===== src/rtl/conv_rd_addr_gen.sv =====
// Read-side address sequencer for the convolution datapath.
// Sweeps the input feature map in sliding-window order and marks window and plane ends.
module conv_rd_addr_gen #(
    parameter int IN_R   = 32,
    parameter int IN_C   = 32,
    parameter int K      = 5,
    parameter int GROUPS = 1,
    parameter int OUT_CH = 4,
    parameter int ADDR_W = 16
) (
    input  logic              clk,
    input  logic              rst,
    input  logic              start,
    input  logic              rd_ready,
    output logic [ADDR_W-1:0] rd_addr,
    output logic              rd_valid,
    output logic              win_last,
    output logic              plane_last,
    output logic              busy,
    output logic              done
);

    localparam int OUT_R = IN_R - K + 1;
    localparam int OUT_C = IN_C - K + 1;
    localparam int PLANE = IN_R * IN_C;

    localparam int KW = (K > 1)      ? $clog2(K)      : 1;
    localparam int GW = (GROUPS > 1) ? $clog2(GROUPS) : 1;
    localparam int CW = (OUT_C > 1)  ? $clog2(OUT_C)  : 1;
    localparam int RW = (OUT_R > 1)  ? $clog2(OUT_R)  : 1;
    localparam int HW = (OUT_CH > 1) ? $clog2(OUT_CH) : 1;

    localparam logic [KW-1:0] K_LAST  = KW'(K - 1);
    localparam logic [GW-1:0] G_LAST  = GW'(GROUPS - 1);
    localparam logic [CW-1:0] OC_LAST = CW'(OUT_C - 1);
    localparam logic [RW-1:0] OR_LAST = RW'(OUT_R - 1);
    localparam logic [HW-1:0] CH_LAST = HW'(OUT_CH - 1);

    localparam logic [ADDR_W-1:0] ROW_STEP = ADDR_W'(IN_C);
    localparam logic [ADDR_W-1:0] GRP_STEP = ADDR_W'(PLANE);

    typedef enum logic [1:0] {
        ST_IDLE,
        ST_RUN,
        ST_DONE
    } state_t;

    state_t state_q, state_d;

    logic [KW-1:0] kx_q, kx_d;
    logic [KW-1:0] ky_q, ky_d;
    logic [GW-1:0] g_q, g_d;
    logic [CW-1:0] oc_q, oc_d;
    logic [RW-1:0] orow_q, orow_d;
    logic [HW-1:0] ch_q, ch_d;

    // Address is the sum of running offsets, so no per-beat multiplier is needed.
    logic [ADDR_W-1:0] ky_off_q, ky_off_d;
    logic [ADDR_W-1:0] grp_off_q, grp_off_d;
    logic [ADDR_W-1:0] row_base_q, row_base_d;

    logic [ADDR_W-1:0] rd_addr_q, rd_addr_d;
    logic              rd_valid_q, rd_valid_d;
    logic              win_last_q, win_last_d;
    logic              plane_last_q, plane_last_d;
    logic              busy_q, busy_d;
    logic              done_q, done_d;

    logic xfer;

    assign xfer = rd_valid_q && rd_ready;

    always_comb begin
        // NOTE: every signal gets a default first so no path leaves it unassigned (no latch).
        state_d    = state_q;
        kx_d       = kx_q;
        ky_d       = ky_q;
        g_d        = g_q;
        oc_d       = oc_q;
        orow_d     = orow_q;
        ch_d       = ch_q;
        ky_off_d   = ky_off_q;
        grp_off_d  = grp_off_q;
        row_base_d = row_base_q;

        unique case (state_q)
            ST_IDLE: begin
                if (start) begin
                    state_d = ST_RUN;
                end
            end
            ST_RUN: begin
                if (xfer) begin
                    if (kx_q != K_LAST) begin
                        kx_d = kx_q + 1'b1;
                    end else begin
                        kx_d = '0;
                        if (ky_q != K_LAST) begin
                            ky_d     = ky_q + 1'b1;
                            ky_off_d = ky_off_q + ROW_STEP;
                        end else begin
                            ky_d     = '0;
                            ky_off_d = '0;
                            if (g_q != G_LAST) begin
                                g_d       = g_q + 1'b1;
                                grp_off_d = grp_off_q + GRP_STEP;
                            end else begin
                                g_d       = '0;
                                grp_off_d = '0;
                                if (oc_q != OC_LAST) begin
                                    oc_d = oc_q + 1'b1;
                                end else begin
                                    oc_d = '0;
                                    if (orow_q != OR_LAST) begin
                                        orow_d     = orow_q + 1'b1;
                                        row_base_d = row_base_q + ROW_STEP;
                                    end else begin
                                        orow_d     = '0;
                                        row_base_d = '0;
                                        if (ch_q != CH_LAST) begin
                                            ch_d = ch_q + 1'b1;
                                        end else begin
                                            // Every counter has wrapped: the sweep is complete.
                                            ch_d    = '0;
                                            state_d = ST_DONE;
                                        end
                                    end
                                end
                            end
                        end
                    end
                end
            end
            ST_DONE: begin
                state_d = ST_IDLE;
            end
            default: begin
                state_d = ST_IDLE;
            end
        endcase

        // Outputs are registered, so they are derived from the next-cycle state and counters.
        rd_valid_d   = (state_d == ST_RUN);
        busy_d       = (state_d == ST_RUN);
        done_d       = (state_d == ST_DONE);
        rd_addr_d    = grp_off_d + row_base_d + ky_off_d + ADDR_W'(oc_d) + ADDR_W'(kx_d);
        win_last_d   = (state_d == ST_RUN) && (kx_d == K_LAST) && (ky_d == K_LAST)
                       && (g_d == G_LAST);
        plane_last_d = win_last_d && (oc_d == OC_LAST) && (orow_d == OR_LAST);
    end

    // NOTE: sequential state uses non-blocking assignments only; every flop is small, so all reset.
    always_ff @(posedge clk or posedge rst) begin
        if (rst) begin
            state_q      <= ST_IDLE;
            kx_q         <= '0;
            ky_q         <= '0;
            g_q          <= '0;
            oc_q         <= '0;
            orow_q       <= '0;
            ch_q         <= '0;
            ky_off_q     <= '0;
            grp_off_q    <= '0;
            row_base_q   <= '0;
            rd_addr_q    <= '0;
            rd_valid_q   <= 1'b0;
            win_last_q   <= 1'b0;
            plane_last_q <= 1'b0;
            busy_q       <= 1'b0;
            done_q       <= 1'b0;
        end else begin
            state_q      <= state_d;
            kx_q         <= kx_d;
            ky_q         <= ky_d;
            g_q          <= g_d;
            oc_q         <= oc_d;
            orow_q       <= orow_d;
            ch_q         <= ch_d;
            ky_off_q     <= ky_off_d;
            grp_off_q    <= grp_off_d;
            row_base_q   <= row_base_d;
            rd_addr_q    <= rd_addr_d;
            rd_valid_q   <= rd_valid_d;
            win_last_q   <= win_last_d;
            plane_last_q <= plane_last_d;
            busy_q       <= busy_d;
            done_q       <= done_d;
        end
    end

    assign rd_addr    = rd_addr_q;
    assign rd_valid   = rd_valid_q;
    assign win_last   = win_last_q;
    assign plane_last = plane_last_q;
    assign busy       = busy_q;
    assign done       = done_q;

endmodule

===== config.mk =====
export PLATFORM = asap7
export DESIGN_NAME = conv_rd_addr_gen
export DESIGN_NICKNAME = d
export VERILOG_FILES = /design/src/rtl/conv_rd_addr_gen.sv
export SDC_FILE = /design/constraint.sdc
export NUM_CORES = 1
export LEC_CHECK = 0
export BUFFER_PORTS_ARGS = -buffer_cell BUFx2_ASAP7_75t_R
export CAP_MARGIN = 15
export CORE_MARGIN = 3
export CORE_UTILIZATION = 62
export CORNER = TC
export CTS_BUF_LIST = BUFx8_ASAP7_75t_R BUFx16f_ASAP7_75t_R
export CTS_CLUSTER_DIAMETER = 20
export DETAILED_ROUTE_END_ITERATION = 12
export GPL_ROUTABILITY_DRIVEN = 0
export PLACE_DENSITY_LB_ADDON = 0.2
export SKIP_CTS_REPAIR_TIMING = 1
export SLEW_MARGIN = 0
export SYNTH_ARGS = -nofsm -noshare
export SYNTH_HDL_FRONTEND = slang
export SYNTH_SLANG_ARGS = --single-unit

===== constraint.sdc =====
# times in ps, capacitances in fF
create_clock -name clk -period 1090 [get_ports clk]
set_input_delay 163.5 -clock clk [delete_from_list [all_inputs] [get_ports clk]]
set_output_delay 163.5 -clock clk [all_outputs]
set_load 0.5 [all_outputs]

======== Yosys cells after proc, flatten, opt, wreduce, memory -nomap -nowiden ========
Cells that the tools add are included.
storage, ports and cells
  register bits ........................... 89
  input port bits ......................... 4
  output and inout port bits .............. 21
  word-level logic and storage cells ...... 105
operators by class
  $add $sub $neg .......................... 13
  eq/ne operators ......................... 12
  mux-type cells .......................... 51
  bitwise logic cells ..................... 6
  reductions and logical operators ........ 8
operators with widths
  kind                                                               number
  16-bit two-way mux                                                 16
  5-bit two-way mux                                                  13
  16-bit adder                                                       2
  16-bit by 6-bit adder with 16-bit output (second input constant)   2
  3-bit two-way mux                                                  7
  2-bit two-way mux                                                  9
  16-bit by 11-bit adder with 16-bit output (second input constant)  1
  16-bit by 3-bit adder with 16-bit output                           1
  16-bit by 5-bit adder with 16-bit output                           1
  5-bit by 1-bit adder with 5-bit output (second input constant)     2
  5-bit == test (second input constant)                              2
  5-bit != test (second input constant)                              2
  7-bit AND reduction                                                1
  3-bit by 1-bit adder with 3-bit output (second input constant)     2
  3-bit == test (second input constant)                              2
  1-bit logical AND                                                  6
  3-bit != test (second input constant)                              2
  1-bit inverter                                                     6
  1-bit two-way mux                                                  5
  2-bit by 1-bit == test with 1-bit output (second input constant)   2
  2-bit case mux with 2 select lines                                 1
  2-bit by 1-bit adder with 2-bit output (second input constant)     1
  2-bit == test (second input constant)                              1
  2-bit zero test                                                    1
  other kinds (2)                                                    2

======== Logic depth before layout (Yosys ltp) ========
Gate-level depths: netlist of the first run.
  word-level depth ........................ 15
  mapped depth ............................ 22

======== Worst setup path before layout of the first run ========
OpenSTA, ideal clock, no wires.
  path kind ............................... input -> register
  from .................................... in rd_ready
  to ...................................... reg rd_addr_q[14] (netlist: rd_addr[14])
  data arrival time ....................... 821.8 ps
  data required time ...................... 1,071.0 ps
  slack ................................... 249.3 ps
  stages .................................. 22
  path through ............................ INVx1 -> OR3x1 -> BUFx2 -> OR3x1 -> NOR2x1 -> XNOR2x2 -> AND2x2 -> FAx1 -> INVx1 -> FAx1 -> INVx1 -> FAx1 -> INVx1 -> FAx1 -> INVx1 -> FAx1 -> AO21x1 -> AO221x1 -> MAJx2 -> AO211x2 -> AND4x1 -> AO211x2
between the ends
  elaborated cells between the ends (all ways) .. 15
RTL lines
  element                                   line  RTL
  start, declared                           14    input logic rd_ready,
  1-bit logical AND                         71    assign xfer = rd_valid_q && rd_ready;
  5-bit two-way mux                         93    if (xfer) begin
  5-bit two-way mux                         86    unique case (state_q)
  via oc_d[2]                               53    logic [CW-1:0] oc_q, oc_d;
  16-bit by 5-bit adder with 16-bit output  146   rd_addr_d = grp_off_d + row_base_d + ky_off_d + ADDR_W'(oc_d) + ADDR_W'(kx_d);
  16-bit by 3-bit adder with 16-bit output  146
  via rd_addr_d[14]                         62    logic [ADDR_W-1:0] rd_addr_q, rd_addr_d;
  end signal, assigned                      182   rd_addr_q <= rd_addr_d;
  end, declared                             62
The timed path passes the listed nets, and every way through them passes these cells.
A chain may end at the register's enable or synchronous reset.

======== Worst setup path after layout of the first run ========
Ends and elaborated chain as after synthesis.

==> results of run 1 <==
[registers in the layout, summed over array words and instances (netlist names)]
signal and flops:
row_base_q 16, g_q 1, done 1, ch_q 2, grp_off_q 16, orow_q 5, plane_last 1, oc_q 5
ky_off_q 16, ky_q 3, win_last 1, rd_addr 16, kx_q 3, state_q 1
[worst register-to-register path: stages (launching register included)]
cell and delay, ps:
DFFASRHQNx1 71, INVx1 21, OR5x1 85, OR3x1 56
NOR2x1 29, XNOR2x2 40, AND2x2 25, FAx1 42
INVx1 19, FAx1 65, INVx1 19, FAx1 54
INVx1 21, FAx1 45, INVx1 24, FAx1 35
AO21x1 26, AO221x1 33, MAJx2 33, AO211x2 30
AND4x1 30, AO211x2 25
[cells by family (layout without fill, tap and decap cells)]
kind of cell | Yosys count | after routing
buffers and inverters | 84 | 116
AO/OA/AOI/OAI | 70 | 70
flip-flops | 87 | 87
XOR/XNOR | 70 | 70
adder cells (fa/ha/maj) | 30 | 30
AND/OR/NAND/NOR | 172 | 172
other | 1 | 87
[layer usage]
metal | vias up | routed length, um | track usage
M6 | 0 | 0 | 0
M4 | 29 | 123 | 0.0183
M5 | 0 | 26 | 0.0110
M7 | - | 0 | 0
M1 | 1764 | - | -
M2 | 2678 | 448 | 0.112
M3 | 240 | 713 | 0.120
[worst paths after layout]
check | startpoint | to | slack (ps)
worst max-delay path | rd_ready | rd_addr[14] | 226
worst min-delay path | ky_off_q[2] | ky_off_q[2] | 60
worst max register to register | ky_q[0] | rd_addr[14] | 246
worst min register to register | ky_off_q[2] | ky_off_q[2] | 60
max in group asynchronous | rst | ky_q[2] | 808
min in group asynchronous | rst | rd_addr[3] | 142
[stage by stage]
step	cells	setup slack, ps	area [um2]	hold WS, ps
floorplan	600	249	81.9	58.1
global placement	696	199	85.2	59.8
detailed placement	696	175	85.2	60.0
CTS	712	230	87.4	59.6
global route	712	202	87.4	62.0
finish	712	226	87.4	59.6
[placed cells by master (no fill, tap or decap), drive strengths merged, types with 8 or more instances in the layout]
cell type	netlist	routed
OR3	30	30
OR4	10	10
XOR2	26	26
INV	75	81
DFFASRHQN	87	87
FA	22	22
XNOR2	44	44
AO21	25	25
OAI21	9	9
MAJ	8	8
AND3	19	19
TIEHI	1	87
OR2	14	14
NAND2	24	24
BUF	9	35
NOR2	42	42
OA21	10	10
AND2	19	19
[cell type report]
type	count	area share
multi-input cells	342	0.468
tie cells	87	0.0436
well taps	80	0.0267
inverters	75	0.0382
repair buffers	25	0.0210
clock buffers	10	0.0200
flip-flops and latches	87	0.377
clock inverters	6	0.00501
==> results.py, run 1 <==
metrics = {
    "routing": {
        "detail-route-antenna-nets": 0,
        "vias": 4711,
        "drcViolationCount": 0,
        "viasPerCell": 6.62,
        "wirelength_um": 1310,
        "drt_iter0_drc": 109,
        "wl_per_cell_um": 1.84,
        "firstDrtPassIters": 4,
    },
    "synthesis": {
        "synthXorXnorAreaFrac": 0.144,
        "yosysSeqAreaShare": 0.422,
        "synthArstFlopShare": 1.00,
        "ys_seq_elements": 87,
        "synth.avg_cell_area_um2": 0.152,
        "synth.distinct_cells": 43,
        "synthAdderAreaFrac": 0.0709,
        "ys.flop_type": "DFFASRHQNx1",
        "netlist_instances": 514,
        "synthTopCellsByCount": "87 x DFFASRHQNx1, 72 x INVx1, 42 x XNOR2x2",
        "syn_area_um2": 78.1,
        "synth_compound_area_frac": 0.104,
        "synth_top_area_cell": "DFFASRHQNx1",
        "synth_comb_area_leader": "simple AND/OR/NAND/NOR gates",
        "synthSimpleGateAreaFrac": 0.205,
        "synth.most_common_cell": "DFFASRHQNx1",
        "yosys-top-cells-area": "DFFASRHQNx1 42%, XNOR2x2 8.6%, FAx1 5.7%",
        "synth_top_area_share": 0.422,
        "ys_warn_count": 1,
    },
    "clocking": {
        "cts-root-buf": "BUFx8",
        "clock_path_buffers": 2,
        "clkTransAtPathRegs_ps": 17,
        "clk_latency_ps": 56,
        "numCtsBuffers": 9,
        "clkSinkCount": 87,
        "htree_levels": 3,
        "cts_tree": "built",
    },
    "timing": {
        "tns_ps": 0,
        "fin_crit_sh": 0.793,
        "layout_min_cycle_time_ps": 864,
        "setup_viol": 0,
        "clock_skew_ps": 4.28,
        "rsz0062_at_grt": "false",
        "maxSlewViolCount": 0,
        "maxSlewHeadroom": 0.442,
        "worst_slew_pin_slew_ps": 179,
        "fmax_ghz": 1.16,
        "finalHoldViolCount": 0,
    },
    "floorplanning": {
        "num_rows": 40,
        "io_pins": 25,
        "die_y_um": 17.2,
        "start_util": 0.647,
        "coreArea_um2": 121,
        "die_w_um": 17.2,
        "die_area_um2": 297,
    },
    "critical_path": {
        "worstPathRequired_ps": 1126,
        "crit_chain": "BUFx2, INVx1, OR3x1, OR3x1, NOR2x1, XNOR2x2, AND2x2, FAx1, INVx1, FAx1, INVx1, FAx1, INVx1, FAx1, INVx1, FAx1, AO21x1, AO221x1, MAJx2, AO211x2, AND4x1, AO211x2",
        "critPathTopFamily": "adder cells",
        "worst-path-buf-inv": 6,
        "slowest_delay_ps": 65,
        "cp.arrival_ps": 900,
        "end_kind": "flip-flop",
        "start_kind": "input pin",
        "cp.depth": 22,
        "crit_fanout": 11,
        "rr_worst_depth": 21,
        "cpMaxStageDelayCell": "FAx1",
        "crit_type": "input pin to flip-flop",
    },
    "worst_hold_path": {
        "hp-class": "flip-flop to flip-flop",
        "worstHoldPathCells": 1,
    },
    "finish": {
        "area_growth_pct": 11.9,
        "finish.utilization": 0.724,
        "drive_gt1_frac": 0.282,
        "num_antenna_cells": 0,
        "nFillCells": 575,
        "fin_nets": 653,
        "seq_area_um2": 33.0,
        "multi_input_area_um2": 40.9,
    },
    "job": {
        "cap_violations": 0,
    },
    "grt": {
        "grt_pass1_vias": 4492,
        "overflow": 0,
        "grt_start_max_net_pins": 49,
        "grt_pass1_wl_um": 2170,
        "grt_use_total": 0.0544,
    },
    "run_status": {
        "outcome": "complete, no violations",
    },
    "place": {
        "port-buffer-count": 24,
        "hpwl_um": 1040,
    },
}
Power of run 1 is left out: the tool's default activity adds up to more than one toggle a clock period on the data nets, which glitch-free logic cannot reach.
==> run 2: changes to the inputs <==
--- a/config.mk
+++ b/config.mk
@@ -5,6 +5,7 @@
 export SDC_FILE = /design/constraint.sdc
 export NUM_CORES = 1
 export LEC_CHECK = 0
+export ABC_AREA = 1
 export BUFFER_PORTS_ARGS = -buffer_cell BUFx2_ASAP7_75t_R
 export CAP_MARGIN = 15
 export CORE_MARGIN = 3
==> constraint.sdc (replaced) <==
# times in ps, capacitances in fF
create_clock -name clk -period 870 [get_ports clk]
set_input_delay 130.5 -clock clk [delete_from_list [all_inputs] [get_ports clk]]
set_output_delay 130.5 -clock clk [all_outputs]
set_load 0.5 [all_outputs]
==> run 2 against run 1 <==
Worst hold slack worse by 0.94 ps. Core utilization is 0.12 points higher. First-iteration DRC count grew 31%. Clock skew fell by 0.28 ps. Synthesized area increased by 5.8%. Routed wire length increased by 8.1%. Critical endpoint unchanged.
==> results.py, run 2 <==
metrics = {
    "run_status": {
        "outcome": "complete, no violations",
    },
    "synthesis": {
        "ys.flop_type": "DFFASRHQNx1",
        "synth.most_common_cell": "INVx1",
        "yosysSeqAreaShare": 0.399,
        "yosys-top-cells-area": "DFFASRHQNx1 40%, XOR2x2 8.7%, NOR2x1 7.3%",
        "ys_warn_count": 1,
        "ys_seq_elements": 87,
        "synth.avg_cell_area_um2": 0.142,
        "syn_area_um2": 82.6,
        "synthTopCellsByCount": "118 x INVx1, 87 x DFFASRHQNx1, 69 x NOR2x1",
        "synth.distinct_cells": 39,
        "synth_top_area_cell": "DFFASRHQNx1",
        "synthArstFlopShare": 1.00,
        "netlist_instances": 583,
        "synth_top_area_share": 0.399,
    },
    "timing": {
        "rsz0062_at_grt": "false",
        "clock_skew_ps": 4.00,
        "finalHoldViolCount": 0,
        "final.setup.worst_slack_ps": 111,
        "layout_min_cycle_time_ps": 759,
        "tns_ps": 0,
        "worst_slew_pin_slew_ps": 180,
        "fmax_ghz": 1.32,
        "setup_viol": 0,
        "fin_crit_sh": 0.873,
        "maxSlewHeadroom": 0.437,
        "maxSlewViolCount": 0,
    },
    "floorplanning": {
        "num_rows": 41,
        "io_pins": 25,
        "die_area_um2": 308,
        "start_util": 0.649,
        "die_w_um": 17.5,
        "die_y_um": 17.5,
        "coreArea_um2": 127,
    },
    "routing": {
        "vias": 5057,
        "drcViolationCount": 0,
        "viasPerCell": 6.43,
        "firstDrtPassIters": 4,
        "detail-route-antenna-nets": 0,
        "wl_per_cell_um": 1.80,
        "route.m3.wl_um": 791,
        "wirelength_um": 1420,
        "drt_iter0_drc": 143,
        "wl_m4_um": 132,
        "drt-m2-wl_um": 458,
    },
    "critical_path": {
        "critPathLaunch": "rd_ready",
        "crit_path_frequent_cell": "INVx1",
        "crit_type": "input pin to flip-flop",
        "end_kind": "flip-flop",
        "crit_fanout": 12,
        "cp.arrival_ps": 795,
        "worstSetupEndpoint": "rd_addr[14]",
        "crit_chain": "BUFx2, AND3x4, NAND2x2, INVx1, AND3x2, AO21x1, AND3x1, FAx1, INVx1, FAx1, INVx1, FAx1, INVx1, FAx1, INVx1, FAx1, INVx1, AOI21x1, AO21x1, OR4x1, OA211x2, XNOR2x2",
        "slowest_delay_ps": 56,
        "r2r_setup_slack_ps": 122,
        "cpMaxStageDelayCell": "FAx1",
        "rr_worst_depth": 22,
        "worstPathRequired_ps": 906,
        "start_kind": "input pin",
        "rr_endpoint": "rd_addr[14]",
        "r2r_start": "state_q[0]",
    },
    "clocking": {
        "clk_latency_ps": 56,
        "clock_path_buffers": 2,
        "htree_levels": 3,
        "cts_tree": "built",
        "cts-root-buf": "BUFx8",
        "clkTransAtPathRegs_ps": 16,
        "numCtsBuffers": 9,
        "clkSinkCount": 87,
    },
    "grt": {
        "overflow": 0,
        "grt_use_total": 0.0583,
        "grt_start_max_net_pins": 49,
        "grt_pass1_vias": 4923,
        "grt_pass1_wl_um": 2330,
    },
    "finish": {
        "fin_nets": 726,
        "finalInstanceArea_um2": 92.3,
        "num_antenna_cells": 0,
        "nFillCells": 671,
        "layout_common_cells": "120 x INVx1, 87 x DFFASRHQNx1, 87 x TIEHIx1",
        "finish.utilization": 0.725,
        "area_growth_pct": 11.7,
        "multi_input_area_um2": 43.6,
        "drive_gt1_frac": 0.240,
        "seq_area_um2": 33.0,
        "layout_commonest_cell": "INVx1",
    },
    "power_and_ir_drop": {
        "p_total_mw": 0.728,
        "power.leakage_nw": 67.0,
        "powerDensity_mw_per_mm2": 7890,
        "peakVddDrop_mv": 5.38,
    },
    "job": {
        "cap_violations": 0,
    },
    "place": {
        "port-buffer-count": 24,
        "dpl_cell_area_um2": 90.2,
        "hpwl_um": 1160,
        "place_ws_ps": 55.8,
    },
    "worst_hold_path": {
        "hp-class": "flip-flop to flip-flop",
    },
}
-- run 2: final cells by class --
type | count | area share
Inverter | 121 | 0.0584
Timing Repair Buffer | 27 | 0.0218
Sequential cell | 87 | 0.357
Clock buffer | 10 | 0.0190
Multi-Input combinational cell | 367 | 0.473
Clock inverter | 6 | 0.00379
Tap cell | 82 | 0.0259
Tie cell | 87 | 0.0412
-- run 2: routing by layer --
layer,share of wire,global-route usage
M7,0,0
M6,0,0
M2,0.32,0.119
M4,0.093,0.0146
M5,0.024,0.0185
M3,0.56,0.129
-- run 2: worst min-delay path by stage --
stage / from / to / slack [ps] / cells after the start
final: ky_off_q[0] / ky_off_q[0] / 59 / 1
after global routing: grp_off_q[4] / grp_off_q[4] / 61 / 1
after CTS: ky_off_q[0] / ky_off_q[0] / 59 / 1
after detailed placement: ky_off_q[0] / ky_off_q[0] / 59 / 1
after global placement: ky_off_q[0] / ky_off_q[0] / 57 / 1
after floorplan: ky_off_q[0] / ky_off_q[0] / 55 / 1
-- run 2: logic make-up after synthesis --
| logic type | share of synthesized area |
|---|---|
| simple gates | 0.272 |
| xor+xnor | 0.103 |
| other cells | 0.000529 |
| flops | 0.399 |
| buf+inv | 0.0723 |
| fa+ha+maj | 0.0543 |
| compound gates | 0.0985 |
-- run 2: power by group --
| group | internal (mW) | switching (mW) | total [mW] |
|---|---|---|---|
| combinational | 0.248 | 0.239 | 0.487 |
| clock | 0.0409 | 0.0406 | 0.0815 |
| sequential | 0.142 | 0.0168 | 0.159 |
-- run 2: metrics by stage --
stage | std cells | hold WS (ps)
6_report | 787 | 58.7
5_1_grt | 787 | 60.6
4_1_cts | 787 | 58.7
3_5_place_dp | 771 | 59.1
3_3_place_gp | 771 | 56.6
2_1_floorplan | 669 | 54.9
-- run 2: worst max-delay path: cells and delay by family --
family / cells / cell delay [ps]
AND/OR/NAND/NOR: 5 / 194
adder cells (fa/ha/maj): 5 / 192
buffers and inverters: 7 / 146
AO/OA/AOI/OAI: 4 / 98
XOR/XNOR: 1 / 29
(Power assumes the default switching activity.)
==> run 3: changes to the inputs <==
--- a/config.mk
+++ b/config.mk
@@ -6,7 +6,6 @@
 export NUM_CORES = 1
 export LEC_CHECK = 0
 export ABC_AREA = 1
-export BUFFER_PORTS_ARGS = -buffer_cell BUFx2_ASAP7_75t_R
 export CAP_MARGIN = 15
 export CORE_MARGIN = 3
 export CORE_UTILIZATION = 62
@@ -14,6 +13,7 @@
 export CTS_BUF_LIST = BUFx8_ASAP7_75t_R BUFx16f_ASAP7_75t_R
 export CTS_CLUSTER_DIAMETER = 20
 export DETAILED_ROUTE_END_ITERATION = 12
+export DONT_BUFFER_PORTS = 1
 export GPL_ROUTABILITY_DRIVEN = 0
 export PLACE_DENSITY_LB_ADDON = 0.2
 export SKIP_CTS_REPAIR_TIMING = 1
==> run 3 against run 2 <==
Sequential power about the same. Critical endpoint unchanged. Register-to-register slack worse by 18 ps. Sequential cell count unchanged. Count of clock-buffer cells in the layout unchanged. First-iteration DRC count down 9.1%. Critical path depth unchanged.
==> results.py, run 3 (same netlist as run 2, synthesis figures left out) <==
metrics = {
    "run_status": {
        "outcome": "complete, no violations",
    },
    "place": {
        "hpwl_um": 1110,
        "port-buffer-count": 0,
        "post-place-cells": 746,
        "place_ws_ps": 61.5,
    },
    "clocking": {
        "clkSinkCount": 87,
        "numCtsBuffers": 9,
        "cts_tree": "built",
        "cts-root-buf": "BUFx8",
        "clock_path_buffers": 2,
        "htree_levels": 3,
        "clk_latency_ps": 55,
        "clkTransAtPathRegs_ps": 18,
    },
    "timing": {
        "maxSlewViolCount": 0,
        "worst_slew_pin_slew_ps": 259,
        "maxSlewHeadroom": 0.191,
        "clock_skew_ps": 3.67,
        "finalHoldViolCount": 0,
        "fmax_ghz": 1.30,
        "setup_viol": 0,
        "final.setup.worst_slack_ps": 103,
        "fin_crit_sh": 0.881,
        "rsz0062_at_grt": "false",
        "layout_min_cycle_time_ps": 767,
        "tns_ps": 0,
    },
    "routing": {
        "vias": 4782,
        "wl_per_cell_um": 1.76,
        "wirelength_um": 1340,
        "drcViolationCount": 0,
        "drt_iter0_drc": 130,
        "viasPerCell": 6.28,
        "detail-route-antenna-nets": 0,
        "firstDrtPassIters": 4,
    },
    "finish": {
        "nFillCells": 654,
        "area_growth_pct": 9.56,
        "multi_input_area_um2": 43.6,
        "seq_area_um2": 33.0,
        "num_antenna_cells": 0,
        "layout_commonest_cell": "INVx1",
        "fin_nets": 701,
        "drive_gt1_frac": 0.215,
        "finish.utilization": 0.711,
        "layout_common_cells": "117 x INVx1, 87 x DFFASRHQNx1, 87 x TIEHIx1",
        "stdcell_count": 761,
    },
    "floorplanning": {
        "io_pins": 25,
        "die_y_um": 17.5,
        "start_util": 0.649,
        "num_rows": 41,
        "die_area_um2": 308,
        "coreArea_um2": 127,
        "die_w_um": 17.5,
    },
    "critical_path": {
        "start_kind": "flip-flop",
        "crit_fanout": 14,
        "cp.arrival_ps": 804,
        "end_kind": "flip-flop",
        "worstPathRequired_ps": 907,
        "crit_type": "flip-flop to flip-flop",
    },
    "grt": {
        "grt_start_max_net_pins": 74,
        "overflow": 0,
        "grt_pass1_vias": 4653,
        "grt_use_total": 0.0558,
        "grt_pass1_wl_um": 2220,
    },
    "power_and_ir_drop": {
        "powerDensity_mw_per_mm2": 7910,
        "p_total_mw": 0.716,
        "power.leakage_nw": 64.8,
        "peakVddDrop_mv": 5.72,
    },
    "worst_hold_path": {
        "hp-class": "flip-flop to flip-flop",
    },
    "job": {
        "cap_violations": 0,
    },
}
-- run 3: cell count changes in the layout (fill, tap and decap cells not counted) --
cell and change:
BUFx2 -24, BUFx3 -1, INVx1 -3, INVx3 +1, INVx6 +1
-- run 3: power by group --
group	internal, mW	switching, mW	total [mW]
Combinational	0.239	0.234	0.473
Sequential	0.142	0.0161	0.159
Clock	0.0416	0.0428	0.0844
-- run 3: cell type report --
type	count	share of cell area
sequential	87	0.364
multi-input combinational	367	0.482
clock inverter	5	0.00451
inverter	121	0.0596
tap	82	0.0264
timing repair buffer	2	0.00193
tie	87	0.0420
clock buffer	10	0.0193
-- run 3: critical path, cell delays in order, from the launching register on --
cell and delay (ps):
DFFASRHQNx1 75, NAND2x2 28, NOR2x2 28, NAND2x2 26, NOR2x2 37, NAND2x2 33, NOR2x1 27, XNOR2x2 39
FAx1 41, INVx1 19, FAx1 40, INVx1 18, FAx1 68, NOR2x1 25, FAx1 21, INVx1 22
FAx1 21, INVx1 20, AOI21x1 13, AO21x1 30, OR4x1 46, OA211x2 35, XNOR2x2 29
-- run 3: metal layers --
| layer | track usage | up-vias | wire [um] |
|---|---|---|---|
| M7 | 0 | - | 0 |
| M6 | 0 | 0 | 4 |
| M5 | 0.0162 | 3 | 34 |
| M4 | 0.0145 | 40 | 122 |
| M3 | 0.121 | 253 | 733 |
| M2 | 0.118 | 2645 | 449 |
| M1 | - | 1841 | - |
-- run 3: stage by stage --
step / hold WS [ps] / instance area (um2)
3_3_place_gp: 56.5 / 88.4
4_1_cts: 56.2 / 90.5
3_5_place_dp: 56.7 / 88.4
6_report: 56.2 / 90.5
5_1_grt: 60.9 / 90.5
2_1_floorplan: 54.9 / 86.4
-- run 3: path summary, 6_finish.rpt --
path	start	end	slack [ps]	depth (start not counted)
min in group asynchronous	rst	rd_addr[2]	67	1
hold reg to reg	ky_off_q[0]	ky_off_q[0]	56	1
hold / removal	ky_off_q[0]	ky_off_q[0]	56	1
setup reg to reg	kx_q[0]	rd_addr[14]	103	22
max in group asynchronous	rst	grp_off_q[5]	657	2
setup / recovery	kx_q[0]	rd_addr[14]	103	22
